==> src/rtl/imm_gen_pipe.sv <==
// Decode-stage immediate generator: classifies a RISC-V instruction, builds the
// sign-extended immediate and PC-relative target, and buffers results in a 2-entry skid.
module imm_gen_pipe #(
    parameter int XLEN = 32
) (
    input  logic            clk,
    input  logic            rst,
    input  logic            flush,
    input  logic            in_valid,
    output logic            in_ready,
    input  logic [31:0]     instruction,
    input  logic [XLEN-1:0] pc,
    output logic            out_valid,
    input  logic            out_ready,
    output logic [XLEN-1:0] immediate,
    output logic [2:0]      fmt,
    output logic            illegal,
    output logic [XLEN-1:0] target
);

    localparam logic [2:0] FMT_R   = 3'd0;
    localparam logic [2:0] FMT_I   = 3'd1;
    localparam logic [2:0] FMT_S   = 3'd2;
    localparam logic [2:0] FMT_B   = 3'd3;
    localparam logic [2:0] FMT_U   = 3'd4;
    localparam logic [2:0] FMT_J   = 3'd5;
    localparam logic [2:0] FMT_ILL = 3'd7;

    typedef struct packed {
        logic [XLEN-1:0] imm;
        logic [2:0]      fmt;
        logic            ill;
        logic [XLEN-1:0] tgt;
    } entry_t;

    logic [31:0]     dec_imm32;
    logic [2:0]      dec_fmt;
    logic            dec_ill;
    logic [XLEN-1:0] dec_imm;
    entry_t          dec_entry;

    entry_t out_q;
    entry_t skid_q;
    logic   out_valid_q;
    logic   skid_valid_q;
    logic   in_ready_q;
    logic   skid_valid_d;
    logic   accept;
    logic   consume;

    always_comb begin
        dec_imm32 = 32'd0;
        dec_fmt   = FMT_ILL;
        dec_ill   = 1'b1;
        case (instruction[6:0])
            7'b0000011, 7'b0010011, 7'b1100111, 7'b1110011: begin
                dec_imm32 = {{20{instruction[31]}}, instruction[31:20]};
                dec_fmt   = FMT_I;
                dec_ill   = 1'b0;
            end
            7'b0011011: begin
                if (XLEN == 64) begin
                    dec_imm32 = {{20{instruction[31]}}, instruction[31:20]};
                    dec_fmt   = FMT_I;
                    dec_ill   = 1'b0;
                end
            end
            7'b0100011: begin
                dec_imm32 = {{20{instruction[31]}}, instruction[31:25], instruction[11:7]};
                dec_fmt   = FMT_S;
                dec_ill   = 1'b0;
            end
            7'b1100011: begin
                dec_imm32 = {{19{instruction[31]}}, instruction[31], instruction[7],
                             instruction[30:25], instruction[11:8], 1'b0};
                dec_fmt   = FMT_B;
                dec_ill   = 1'b0;
            end
            7'b0110111, 7'b0010111: begin
                dec_imm32 = {instruction[31:12], 12'd0};
                dec_fmt   = FMT_U;
                dec_ill   = 1'b0;
            end
            7'b1101111: begin
                dec_imm32 = {{11{instruction[31]}}, instruction[31], instruction[19:12],
                             instruction[20], instruction[30:21], 1'b0};
                dec_fmt   = FMT_J;
                dec_ill   = 1'b0;
            end
            7'b0110011: begin
                dec_fmt = FMT_R;
                dec_ill = 1'b0;
            end
            7'b0111011: begin
                if (XLEN == 64) begin
                    dec_fmt = FMT_R;
                    dec_ill = 1'b0;
                end
            end
            default: ;
        endcase
    end

    // Every format sign-extends from bit 31 of the 32-bit immediate, including U on RV64.
    always_comb begin
        dec_imm       = {XLEN{dec_imm32[31]}};
        dec_imm[31:0] = dec_imm32;
    end

    always_comb begin
        dec_entry.imm = dec_imm;
        dec_entry.fmt = dec_fmt;
        dec_entry.ill = dec_ill;
        dec_entry.tgt = pc + dec_imm;
    end

    assign accept  = in_valid && in_ready_q;
    assign consume = out_valid_q && out_ready;

    always_comb begin
        skid_valid_d = skid_valid_q;
        if (flush) begin
            skid_valid_d = 1'b0;
        end else if (!out_valid_q || consume) begin
            skid_valid_d = 1'b0;
        end else if (accept) begin
            skid_valid_d = 1'b1;
        end
    end

    always_ff @(posedge clk) begin
        if (rst) begin
            out_q        <= '0;
            skid_q       <= '0;
            out_valid_q  <= 1'b0;
            skid_valid_q <= 1'b0;
            in_ready_q   <= 1'b0;
        end else if (flush) begin
            out_valid_q  <= 1'b0;
            skid_valid_q <= 1'b0;
            in_ready_q   <= 1'b1;
        end else begin
            skid_valid_q <= skid_valid_d;
            in_ready_q   <= !skid_valid_d;
            if (!out_valid_q || consume) begin
                // Skid only fills while OUT is stalled, so SKID has priority into OUT.
                if (skid_valid_q) begin
                    out_q       <= skid_q;
                    out_valid_q <= 1'b1;
                end else begin
                    out_valid_q <= accept;
                    if (accept) begin
                        out_q <= dec_entry;
                    end
                end
            end else if (accept) begin
                skid_q <= dec_entry;
            end
        end
    end

    assign in_ready  = in_ready_q;
    assign out_valid = out_valid_q;
    assign immediate = out_q.imm;
    assign fmt       = out_q.fmt;
    assign illegal   = out_q.ill;
    assign target    = out_q.tgt;

endmodule

==> config.mk <==
export PLATFORM = ihp-sg13g2
export DESIGN_NAME = imm_gen_pipe
export DESIGN_NICKNAME = d
export VERILOG_FILES = /design/src/rtl/imm_gen_pipe.sv
export SDC_FILE = /design/constraint.sdc
export NUM_CORES = 1
export LEC_CHECK = 0
export BUFFER_PORTS_ARGS = -buffer_cell sg13g2_buf_2
export CORE_MARGIN = 25
export CORE_UTILIZATION = 54
export CTS_CLUSTER_DIAMETER = 150
export DETAILED_ROUTE_END_ITERATION = 10
export PLACE_DENSITY = 0.76
export SLEW_MARGIN = 0
export SYNTH_ARGS = -nofsm -noshare
export SYNTH_HDL_FRONTEND = slang
export SYNTH_SLANG_ARGS = --single-unit
==> constraint.sdc <==
create_clock -name clk -period 2.8 [get_ports clk]
set_input_delay 0.14 -clock clk [delete_from_list [all_inputs] [get_ports clk]]
set_output_delay 0.14 -clock clk [all_outputs]
set_load 0.05 [all_outputs]
==> metrics.yaml, run 1 <==
critical_path_arrival_ns: 2.70
setup_viol: 0
drt-vias-per-instance: 5.86
crit_start: "instruction[4]"
fin_skew_ns: 0.0146
critPathMaxStageDelay_ns: 0.27
critPathLaunchType: "input pin"
tns_ns: 0
cts_resized: 0
drv_fanout: 1
critPathSlowestCell: "nor4_2"
boundaryPins: 139
status: "finished, violations left"
place_congestion: 0.551
crit_chain: "buf_2 -> nand3b_1 -> nor3_1 -> buf_1 -> buf_1 -> o21ai_1 -> a22oi_1 -> nand4_1 -> nor4_2 -> nand2_1 -> a21o_1 -> a21oi_1 -> a221oi_1 -> buf_1 -> o21ai_1 -> nand4_1 -> o21ai_1"
metal3_length_um: 20000
dp_hpwl_um: 33900
core-area_um2: 31000
path_clk_slew_ns: 0.02
worst_pin_slew_ns: 0.568
slew_headroom: 0.774
dr.pass1.iters: 5
hold_class: "in2reg"
antenna_found_initial: 0
cts_tree: "done"
avgSynthCellArea_um2: 13.4
first_iter_violations: 657
clockRootBuffer: "buf_8"
grt_pass1_vias: 9784
rsz0062_at_grt: "no"
die_x_um: 229
clk_latency_ns: 0.37
ys.flop_type: "dfrbpq_1"
cts_made_buffers: 49
area_delta_synth_final_pct: 21.6
cts_buffer_depth: 3
nNetsFinal: 1707
leakagePower_uw: 0.721
route.vias.total: 9649
cp-end-kind: "flop"
fp.dieH_um: 229
placed_cells: 1585
fin_cells: 1647
drive_gt1_frac: 0.129
irDropWorstVdd_v: 0.00735
drc_errors: 0
ys_seq_elements: 139
syn_area_um2: 17300
cts_sinks: 139
grt_pass1_wl_um: 64400
wl_metal4_um: 1820
top_layer: "Metal5"
worstReg2RegStart: "in_ready$_SDFF_PP0_"
cts_hold_buf: 2
min_path_cells: 3
holdWs_ns: 0.0731
avgRoutedWirePerCell_um: 25.3
drtAntennaViolNets: 0
rows: 46
critPathMaxFanout: 8
ys_seq_area_frac: 0.394
grt_usage: 0.106
crit_type: "in2reg"
p_per_area_nw_per_um2: 268
yosysWarnings: 1
slew_violations: 0
fin_crit_sh: 0.880
failed_checks: "max-fanout violations"
maxCapViolCount: 0
fmax_mhz: 406
grt-ovfl-total: 0
cts_setup_buffers: 0
ys_types: 39
total_power_uw: 5630
worstHoldStart: "rst"
wl_metal2_um: 19800
synth_cells: 1294
finalCriticalPeriod_ns: 2.46
htreeDepth: 5
routed_wl_um: 41700
die-area_um2: 52400
r2r_cells: 8
numPortBuffers: 138
required_ns: 3.03
finalHoldViolations: 0
antenna_cells: 0
grt_max_degree: 17
initial_core_util: 0.558
tap_cells: 0
routing by layer:
layer | vias up | GRT usage
Metal4 | 5 | 0.00388
Metal5 | - | 0
Metal3 | 268 | 0.181
Metal2 | 4332 | 0.245
Metal1 | 5044 | -
metrics by stage:
stage	setup slack, ns	util	instance area [um2]
4_1_cts	0.433	0.678	21000
3_3_place_gp	0.103	0.627	19400
2_1_floorplan	0.610	-	18300
3_5_place_dp	0.0909	0.627	19400
6_report	0.336	0.678	21000
5_1_grt	0.214	0.678	21000
kinds of logic after synthesis:
logic type | count (synthesis) | synth area share
other cells | 1 | 0.000420
simple gates | 604 | 0.292
flops | 139 | 0.394
mux | 7 | 0.00735
buf+inv | 150 | 0.0726
compound gates | 341 | 0.189
xor+xnor | 52 | 0.0437
power breakdown:
part | switching (uW) | internal [uW]
clock network | 749 | 1700
registers | 10.4 | 2730
logic | 297 | 140
total | 1060 | 4570
state kept, by name (all words and copies together) (netlist names):
name	flops
skid_q	68
immediate	32
target	32
fmt	3
illegal	1
in_ready	1
out_valid	1
skid_valid_q	1
path summary, 6_finish.rpt:
path / to / slack, ns
hold reg to reg: skid_q[16]$_SDFFE_PP0P_ / 0.29
hold / removal: immediate[29]$_SDFFE_PP0P_ / 0.07
setup reg to reg: immediate[6]$_SDFFE_PP0P_ / 1.27
setup / recovery: target[30]$_SDFFE_PP0P_ / 0.34
area by class of cell:
class,count,area (um2)
fill,1649,9960
multi-input combinational,1004,9210
inverter,37,201
clock inverter,11,59.9
sequential,139,6810
tie,139,1010
timing repair buffer,268,2220
clock buffer,49,1500
cell usage in the layout, fill, tap and decap left out, drive strengths merged, types with 45 or more instances in the layout:
master / synthesis / layout
a21oi: 167 / 167
buf: 113 / 315
dfrbpq: 139 / 139
inv: 37 / 48
nand2: 207 / 207
nand3: 45 / 45
nor2: 170 / 170
nor3: 49 / 49
o21ai: 134 / 134
tiehi: 1 / 139
Yosys cell counts, drive strengths merged, types with 3 or more instances:
cell | count | area share
or3 | 4 | 0.0030
or2 | 9 | 0.0047
nand4 | 17 | 0.011
and2 | 33 | 0.018
nor3 | 49 | 0.027
nor4 | 18 | 0.015
xnor2 | 40 | 0.034
buf | 113 | 0.061
or4 | 4 | 0.0034
a21o | 17 | 0.012
nand3 | 45 | 0.024
xor2 | 12 | 0.010
a22oi | 10 | 0.0063
nor2b | 18 | 0.0095
nand2 | 207 | 0.088
dfrbpq | 139 | 0.39
o21ai | 134 | 0.070
nand2b | 18 | 0.0095
a21oi | 167 | 0.089
and3 | 7 | 0.0051
a221oi | 13 | 0.011
nand3b | 3 | 0.0022
inv | 37 | 0.012
nor2 | 170 | 0.072
mux2 | 7 | 0.0074
worst max-delay path: cells and delay by family:
family          cells  cell delay (ns)
simple gates        6             1.16
compound gates      7             0.82
buf+inv             4             0.58
Note: power is estimated with default switching activity, not from simulation.
==> run 2, diff against run 1 <==
CELL_PAD_IN_SITES_DETAIL_PLACEMENT = 0   (was not set)
CELL_PAD_IN_SITES_GLOBAL_PLACEMENT = 1   (was not set)
CORE_UTILIZATION = 46   (was 54)
PLACE_DENSITY = not set   (was 0.76)
PLACE_DENSITY_LB_ADDON = 0.1   (was not set)
==> metrics.yaml, run 2 (synthesis gave the netlist of run 1 again) <==
critPathLaunchType: "input pin"
critPathMaxFanout: 8  # unchanged
cp_num_cells: 17  # unchanged
first_iter_violations: 512  # -22%
cpLargestDelayFamily: "simple AND/OR/NAND/NOR gates"
slew_headroom: 0.759  # -0.0142
cts_made_buffers: 49  # unchanged
irDropWorstVdd_v: 0.0372  # +410%
top_register: "skid_q"
dpl_cell_area_um2: 19500  # +0.29%
slew_violations: 0  # unchanged
tns_ns: 0  # unchanged
r2r_cells: 8  # unchanged
htreeDepth: 5  # unchanged
cts_tree: "done"
boundaryPins: 139  # unchanged
final_cell_mix: "202 x nand2_1, 168 x nor2_1, 162 x a21oi_1, 143 x buf_2"
fmax_mhz: 413  # +1.7%
drv_fanout: 1  # unchanged
stdcell_area_um2: 21100  # +0.27%
nNetsFinal: 1714  # +0.41%
numPortBuffers: 138  # unchanged
clk_latency_ns: 0.38  # about the same
initial_core_util: 0.474  # -0.0842
cts_resized: 0  # unchanged
drt-vias-per-instance: 5.79  # -1.2%
dr.pass1.iters: 4  # -1
avgRoutedWirePerCell_um: 26.3  # +3.8%
setup_viol: 0  # unchanged
grt_max_degree: 17  # unchanged
clockRootBuffer: "buf_8"
area_delta_synth_final_pct: 21.9
die-area_um2: 59400  # +13%
path_buf_inv: 3  # -1
dp_hpwl_um: 35300  # +4.3%
routed_wl_um: 43400  # +4.2%
core-area_um2: 36500  # +18%
finalCriticalPeriod_ns: 2.42  # -0.0406 ns
min_path_cells: 3  # unchanged
rsz0062_at_grt: "no"
cts_hold_buf: 2  # unchanged
final_common_cell: "nand2_1"
antenna_cells: 0  # unchanged
fin_crit_sh: 0.866  # -0.0145
hold_class: "in2reg"
p_per_area_nw_per_um2: 268  # -0.12%
grt-ovfl-total: 0  # unchanged
cts_buffer_depth: 3  # unchanged
status: "finished, violations left"
critPathMaxStageDelay_ns: 0.41  # +0.14 ns
tap_cells: 0  # unchanged
critPathSlowestCell: "a221oi_1"
crit_chain: "buf_2 -> buf_1 -> nor2b_1 -> nor4_2 -> buf_1 -> nand2_2 -> and2_1 -> a21oi_1 -> nor4_2 -> a21oi_2 -> and4_1 -> nor2_2 -> a221oi_1 -> xnor2_1 -> mux2_1 -> nor2_1 -> nor3_1"
fp.dieH_um: 244  # +6.5%
route.vias.total: 9572  # -0.80%
required_ns: 3.05  # +0.02 ns
grt_pass1_vias: 9721  # -0.64%
drc_errors: 0  # unchanged
drtAntennaViolNets: 0  # unchanged
cts_sinks: 139  # unchanged
leakagePower_uw: 1.05  # +46%
cts_setup_buffers: 0  # unchanged
rows: 50  # +8.7%
finalHoldViolations: 0  # unchanged
cp-end-kind: "flop"
grt_pass1_wl_um: 65600  # +1.9%
crit_type: "in2reg"
die_x_um: 244  # +6.5%
maxCapViolCount: 0  # unchanged
holdWs_ns: 0.0526  # -0.0205 ns
place_congestion: 0.535  # -3.0%
drive_gt1_frac: 0.131  # +0.00127
critical_path_arrival_ns: 2.67  # -0.03 ns
path_clk_slew_ns: 0.03  # about the same
antenna_found_initial: 0  # unchanged
grt_usage: 0.0966  # -0.00934
largest_reg_flops: 68  # unchanged
failed_checks: "max-fanout violations"
worst_pin_slew_ns: 0.603  # +0.0355 ns
fin_skew_ns: 0.0141  # -0.000518 ns
## run 2: cell types whose count changed in the layout (fill, tap and decap cells not counted)
| cell | change |
|---|---|
| buf_1 | +4 |
| buf_2 | +3 |
## run 2: final timing paths
check / start / end / slack (ns)
setup / recovery: instruction[6] / target[28]$_SDFFE_PP0P_ / 0.38
hold / removal: out_ready / skid_valid_q$_SDFF_PP0_ / 0.05
setup reg to reg: skid_valid_q$_SDFF_PP0_ / immediate[23]$_SDFFE_PP0P_ / 1.23
hold reg to reg: immediate[0]$_SDFFE_PP0P_ / immediate[0]$_SDFFE_PP0P_ / 0.29
## run 2: where the power goes
group,switching [uW],internal [uW]
Clock,747,1700
Sequential,10.6,2730
Combinational,305,142
Total,1060,4580
## run 2: worst reg2reg max path, delay by kind of cell (launching register included)
family,cells,stage delay (ns)
buf+inv,4,0.87
compound gates,2,0.15
simple gates,2,0.18
flops,1,0.23
## run 2: area by class of cell
type	count	area (um2)
fill	2148	15400
sequential	139	6810
clock buffer	49	1500
multi-input combinational	1004	9210
clock inverter	11	59.9
inverter	37	201
tie	139	1010
timing repair buffer	275	2270
## run 2: metrics by stage
step                std cells   util  setup slack (ns)  total power, uW
global route             1654  0.578             0.164             5820
finish                   1654  0.578             0.376             5640
floorplan                1432      -             0.610             3060
detailed placement       1592  0.534            0.0199             3200
CTS                      1654  0.578             0.399             5660
global placement         1592  0.534           0.00989             3200
## run 2: routing by layer
layer,vias up,global-route usage,wire length [um],share of wire
Metal4,0,0,974,0.022
Metal2,4360,0.216,20800,0.48
Metal3,164,0.174,21600,0.50
Metal5,-,0,0,0
Metal1,5048,-,-,-
==> run 3, diff against run 2 <==
CORE_ASPECT_RATIO = 1.25   (was not set)
CORE_MARGIN = not set   (was 25)
CTS_CLUSTER_SIZE = 4   (was not set)
==> metrics.yaml, run 3 (synthesis gave the netlist of run 1 again) <==
fp.dieH_um: 252  # +3.2%
drt-vias-per-instance: 5.75  # -0.66%
cp_common_cell: "a21o_1"
place_congestion: 0.505  # -5.6%
finalCriticalPeriod_ns: 2.40  # -0.0208 ns
cts_hold_buf: 2  # unchanged
route.vias.total: 9549  # -0.24%
metal2_usage: 0.244  # +0.0278
cts_sinks: 139  # unchanged
worst_pin_slew_ns: 0.618  # +0.0145 ns
top_register: "skid_q"
grt_use_metal4: 0.00412  # +0.00412
core-area_um2: 36600  # +0.30%
cts_tree: "done"
clockRootBuffer: "buf_8"
grt_use_metal3: 0.179  # +0.00500
slew_headroom: 0.754  # -0.00580
crit_chain: "buf_2 -> nand2_2 -> buf_1 -> or4_1 -> a221oi_1 -> a21o_1 -> or4_1 -> a21o_1 -> nand4_1 -> a21o_1 -> a21oi_1 -> a221oi_1 -> buf_1 -> o21ai_1 -> nand2_1 -> xor2_1 -> o21ai_1"
holdWs_ns: 0.0561  # +0.00349 ns
nNetsFinal: 1721  # +0.41%
die_x_um: 208  # -15%
grt_pass1_vias: 9783  # +0.64%
dp_hpwl_um: 33600  # -4.9%
p_comb_frac: 0.078  # about the same
antenna_found_initial: 0  # unchanged
grt_pass1_wl_um: 63500  # -3.3%
p_int_uw: 4580  # about the same
total_power_uw: 5620  # -0.36%
setup_viol: 0  # unchanged
boundaryPins: 139  # unchanged
drc_errors: 0  # unchanged
crit_type: "in2reg"
grt_max_degree: 17  # unchanged
tns_ns: 0  # unchanged
grt_usage: 0.105  # +0.00860
fin_skew_ns: 0.0125  # -0.00160 ns
critical_path_arrival_ns: 2.64  # -0.03 ns
dr.pass1.iters: 4  # unchanged
htreeDepth: 5  # unchanged
rsz0062_at_grt: "no"
failed_checks: "max-fanout violations"
drtAntennaViolNets: 0  # unchanged
hold_class: "in2reg"
final_common_cell: "nand2_1"
cts_setup_buffers: 0  # unchanged
critPathMaxStageDelay_ns: 0.31  # -0.10 ns
maxCapViolCount: 0  # unchanged
multi_input_area_um2: 9210  # unchanged
routed_wl_um: 41000  # -5.5%
drv_fanout: 1  # unchanged
area_delta_synth_final_pct: 22.2
avgRoutedWirePerCell_um: 24.7  # -5.9%
fin_crit_sh: 0.858  # -0.00742
crit_start: "instruction[0]"
p_seq_frac: 0.488  # +0.002
required_ns: 3.04  # about the same
first_iter_violations: 529  # +3.3%
die-area_um2: 52400  # -12%
busiest_layer: "Metal2"
leakagePower_uw: 1.06  # +0.76%
nFillCells: 2138  # -0.47%
antenna_cells: 0  # unchanged
slew_violations: 0  # unchanged
critPathLaunchType: "input pin"
path_clk_slew_ns: 0.03  # about the same
status: "finished, violations left"
worstReg2RegStart: "skid_valid_q$_SDFF_PP0_"
switching_share: 0.185  # -0.00309
final_cell_mix: "202 x nand2_1, 168 x nor2_1, 162 x a21oi_1, 142 x buf_2"
irDropWorstVdd_v: 0.0172  # -54%
cts_resized: 0  # unchanged
cts_made_buffers: 49  # unchanged
drive_gt1_frac: 0.130  # -0.000550
initial_core_util: 0.472  # -0.00141
finalHoldViolations: 0  # unchanged
largest_reg_flops: 68  # unchanged
clk_latency_ns: 0.37  # about the same
rows: 56  # +12%
fin_util: 0.577  # about the same
p_per_area_nw_per_um2: 266  # -0.63%
p_sw_uw: 1040  # -2.0%
worstHoldStart: "out_ready"
numPortBuffers: 138  # unchanged
clockPowerShare: 0.434  # about the same
tap_cells: 0  # unchanged
regArea_um2: 6810  # unchanged
critPathSlowestCell: "a221oi_1"
fmax_mhz: 416  # +0.86%
cp-end-kind: "flop"
grt-ovfl-total: 0  # unchanged
critPathMaxFanout: 8  # unchanged
cts_buffer_depth: 3  # unchanged
run 3: changes by cell type in the layout (fill, tap and decap cells not counted):
| cell | previous run | this run |
|---|---|---|
| buf_2 | 143 | 142 |
| buf_4 | 0 | 1 |
| buf_1 | 130 | 137 |
run 3: path summary, 6_finish.rpt:
check | end | slack [ns] | depth (start not counted)
max | skid_q[29]$_SDFFE_PP0P_ | 0.40 | 17
max reg2reg | target[6]$_SDFFE_PP0P_ | 1.03 | 10
min reg2reg | skid_q[16]$_SDFFE_PP0P_ | 0.29 | 2
min | skid_valid_q$_SDFF_PP0_ | 0.06 | 3
run 3: power by group through the flow:
| stage | Combinational [uW] | Clock [uW] | Sequential, uW |
|---|---|---|---|
| 6_report | 440 | 2440 | 2740 |
| 5_1_grt | 488 | 2570 | 2740 |
| 4_1_cts | 438 | 2460 | 2740 |
| 3_5_place_dp | 435 | 0 | 2760 |
| 3_3_place_gp | 433 | 0 | 2760 |
| 2_1_floorplan | 248 | 0 | 2810 |
run 3: worst max-delay path, delay by kind of cell:
family	cells	cell delay [ns]
AOI/OAI and AO/OA	8	1.15
and+or+nand+nor	5	0.78
buffers and inverters	3	0.43
xor gates and xnor gates	1	0.12
run 3: layout make-up:
cell class / count / area share
multi-input combinational: 1004 / 0.436
sequential: 139 / 0.322
inverter: 37 / 0.00954
clock buffer: 49 / 0.0712
tie: 139 / 0.0478
timing repair buffer: 282 / 0.110
clock inverter: 11 / 0.00284
run 3: through the flow:
step           instances  cell area [um2]  setup slack [ns]
2_1_floorplan       1432            18300             0.610
3_3_place_gp        1599            19500             0.128
3_5_place_dp        1599            19500            0.0551
4_1_cts             1661            21100             0.445
5_1_grt             1661            21100             0.153
6_report            1661            21100             0.397
run 3: layer usage:
metal   routed length, um  up-vias
Metal2              20500     4324
Metal3              19300      163
Metal4               1190        0
Metal5                  0        -
Metal1                  -     5062
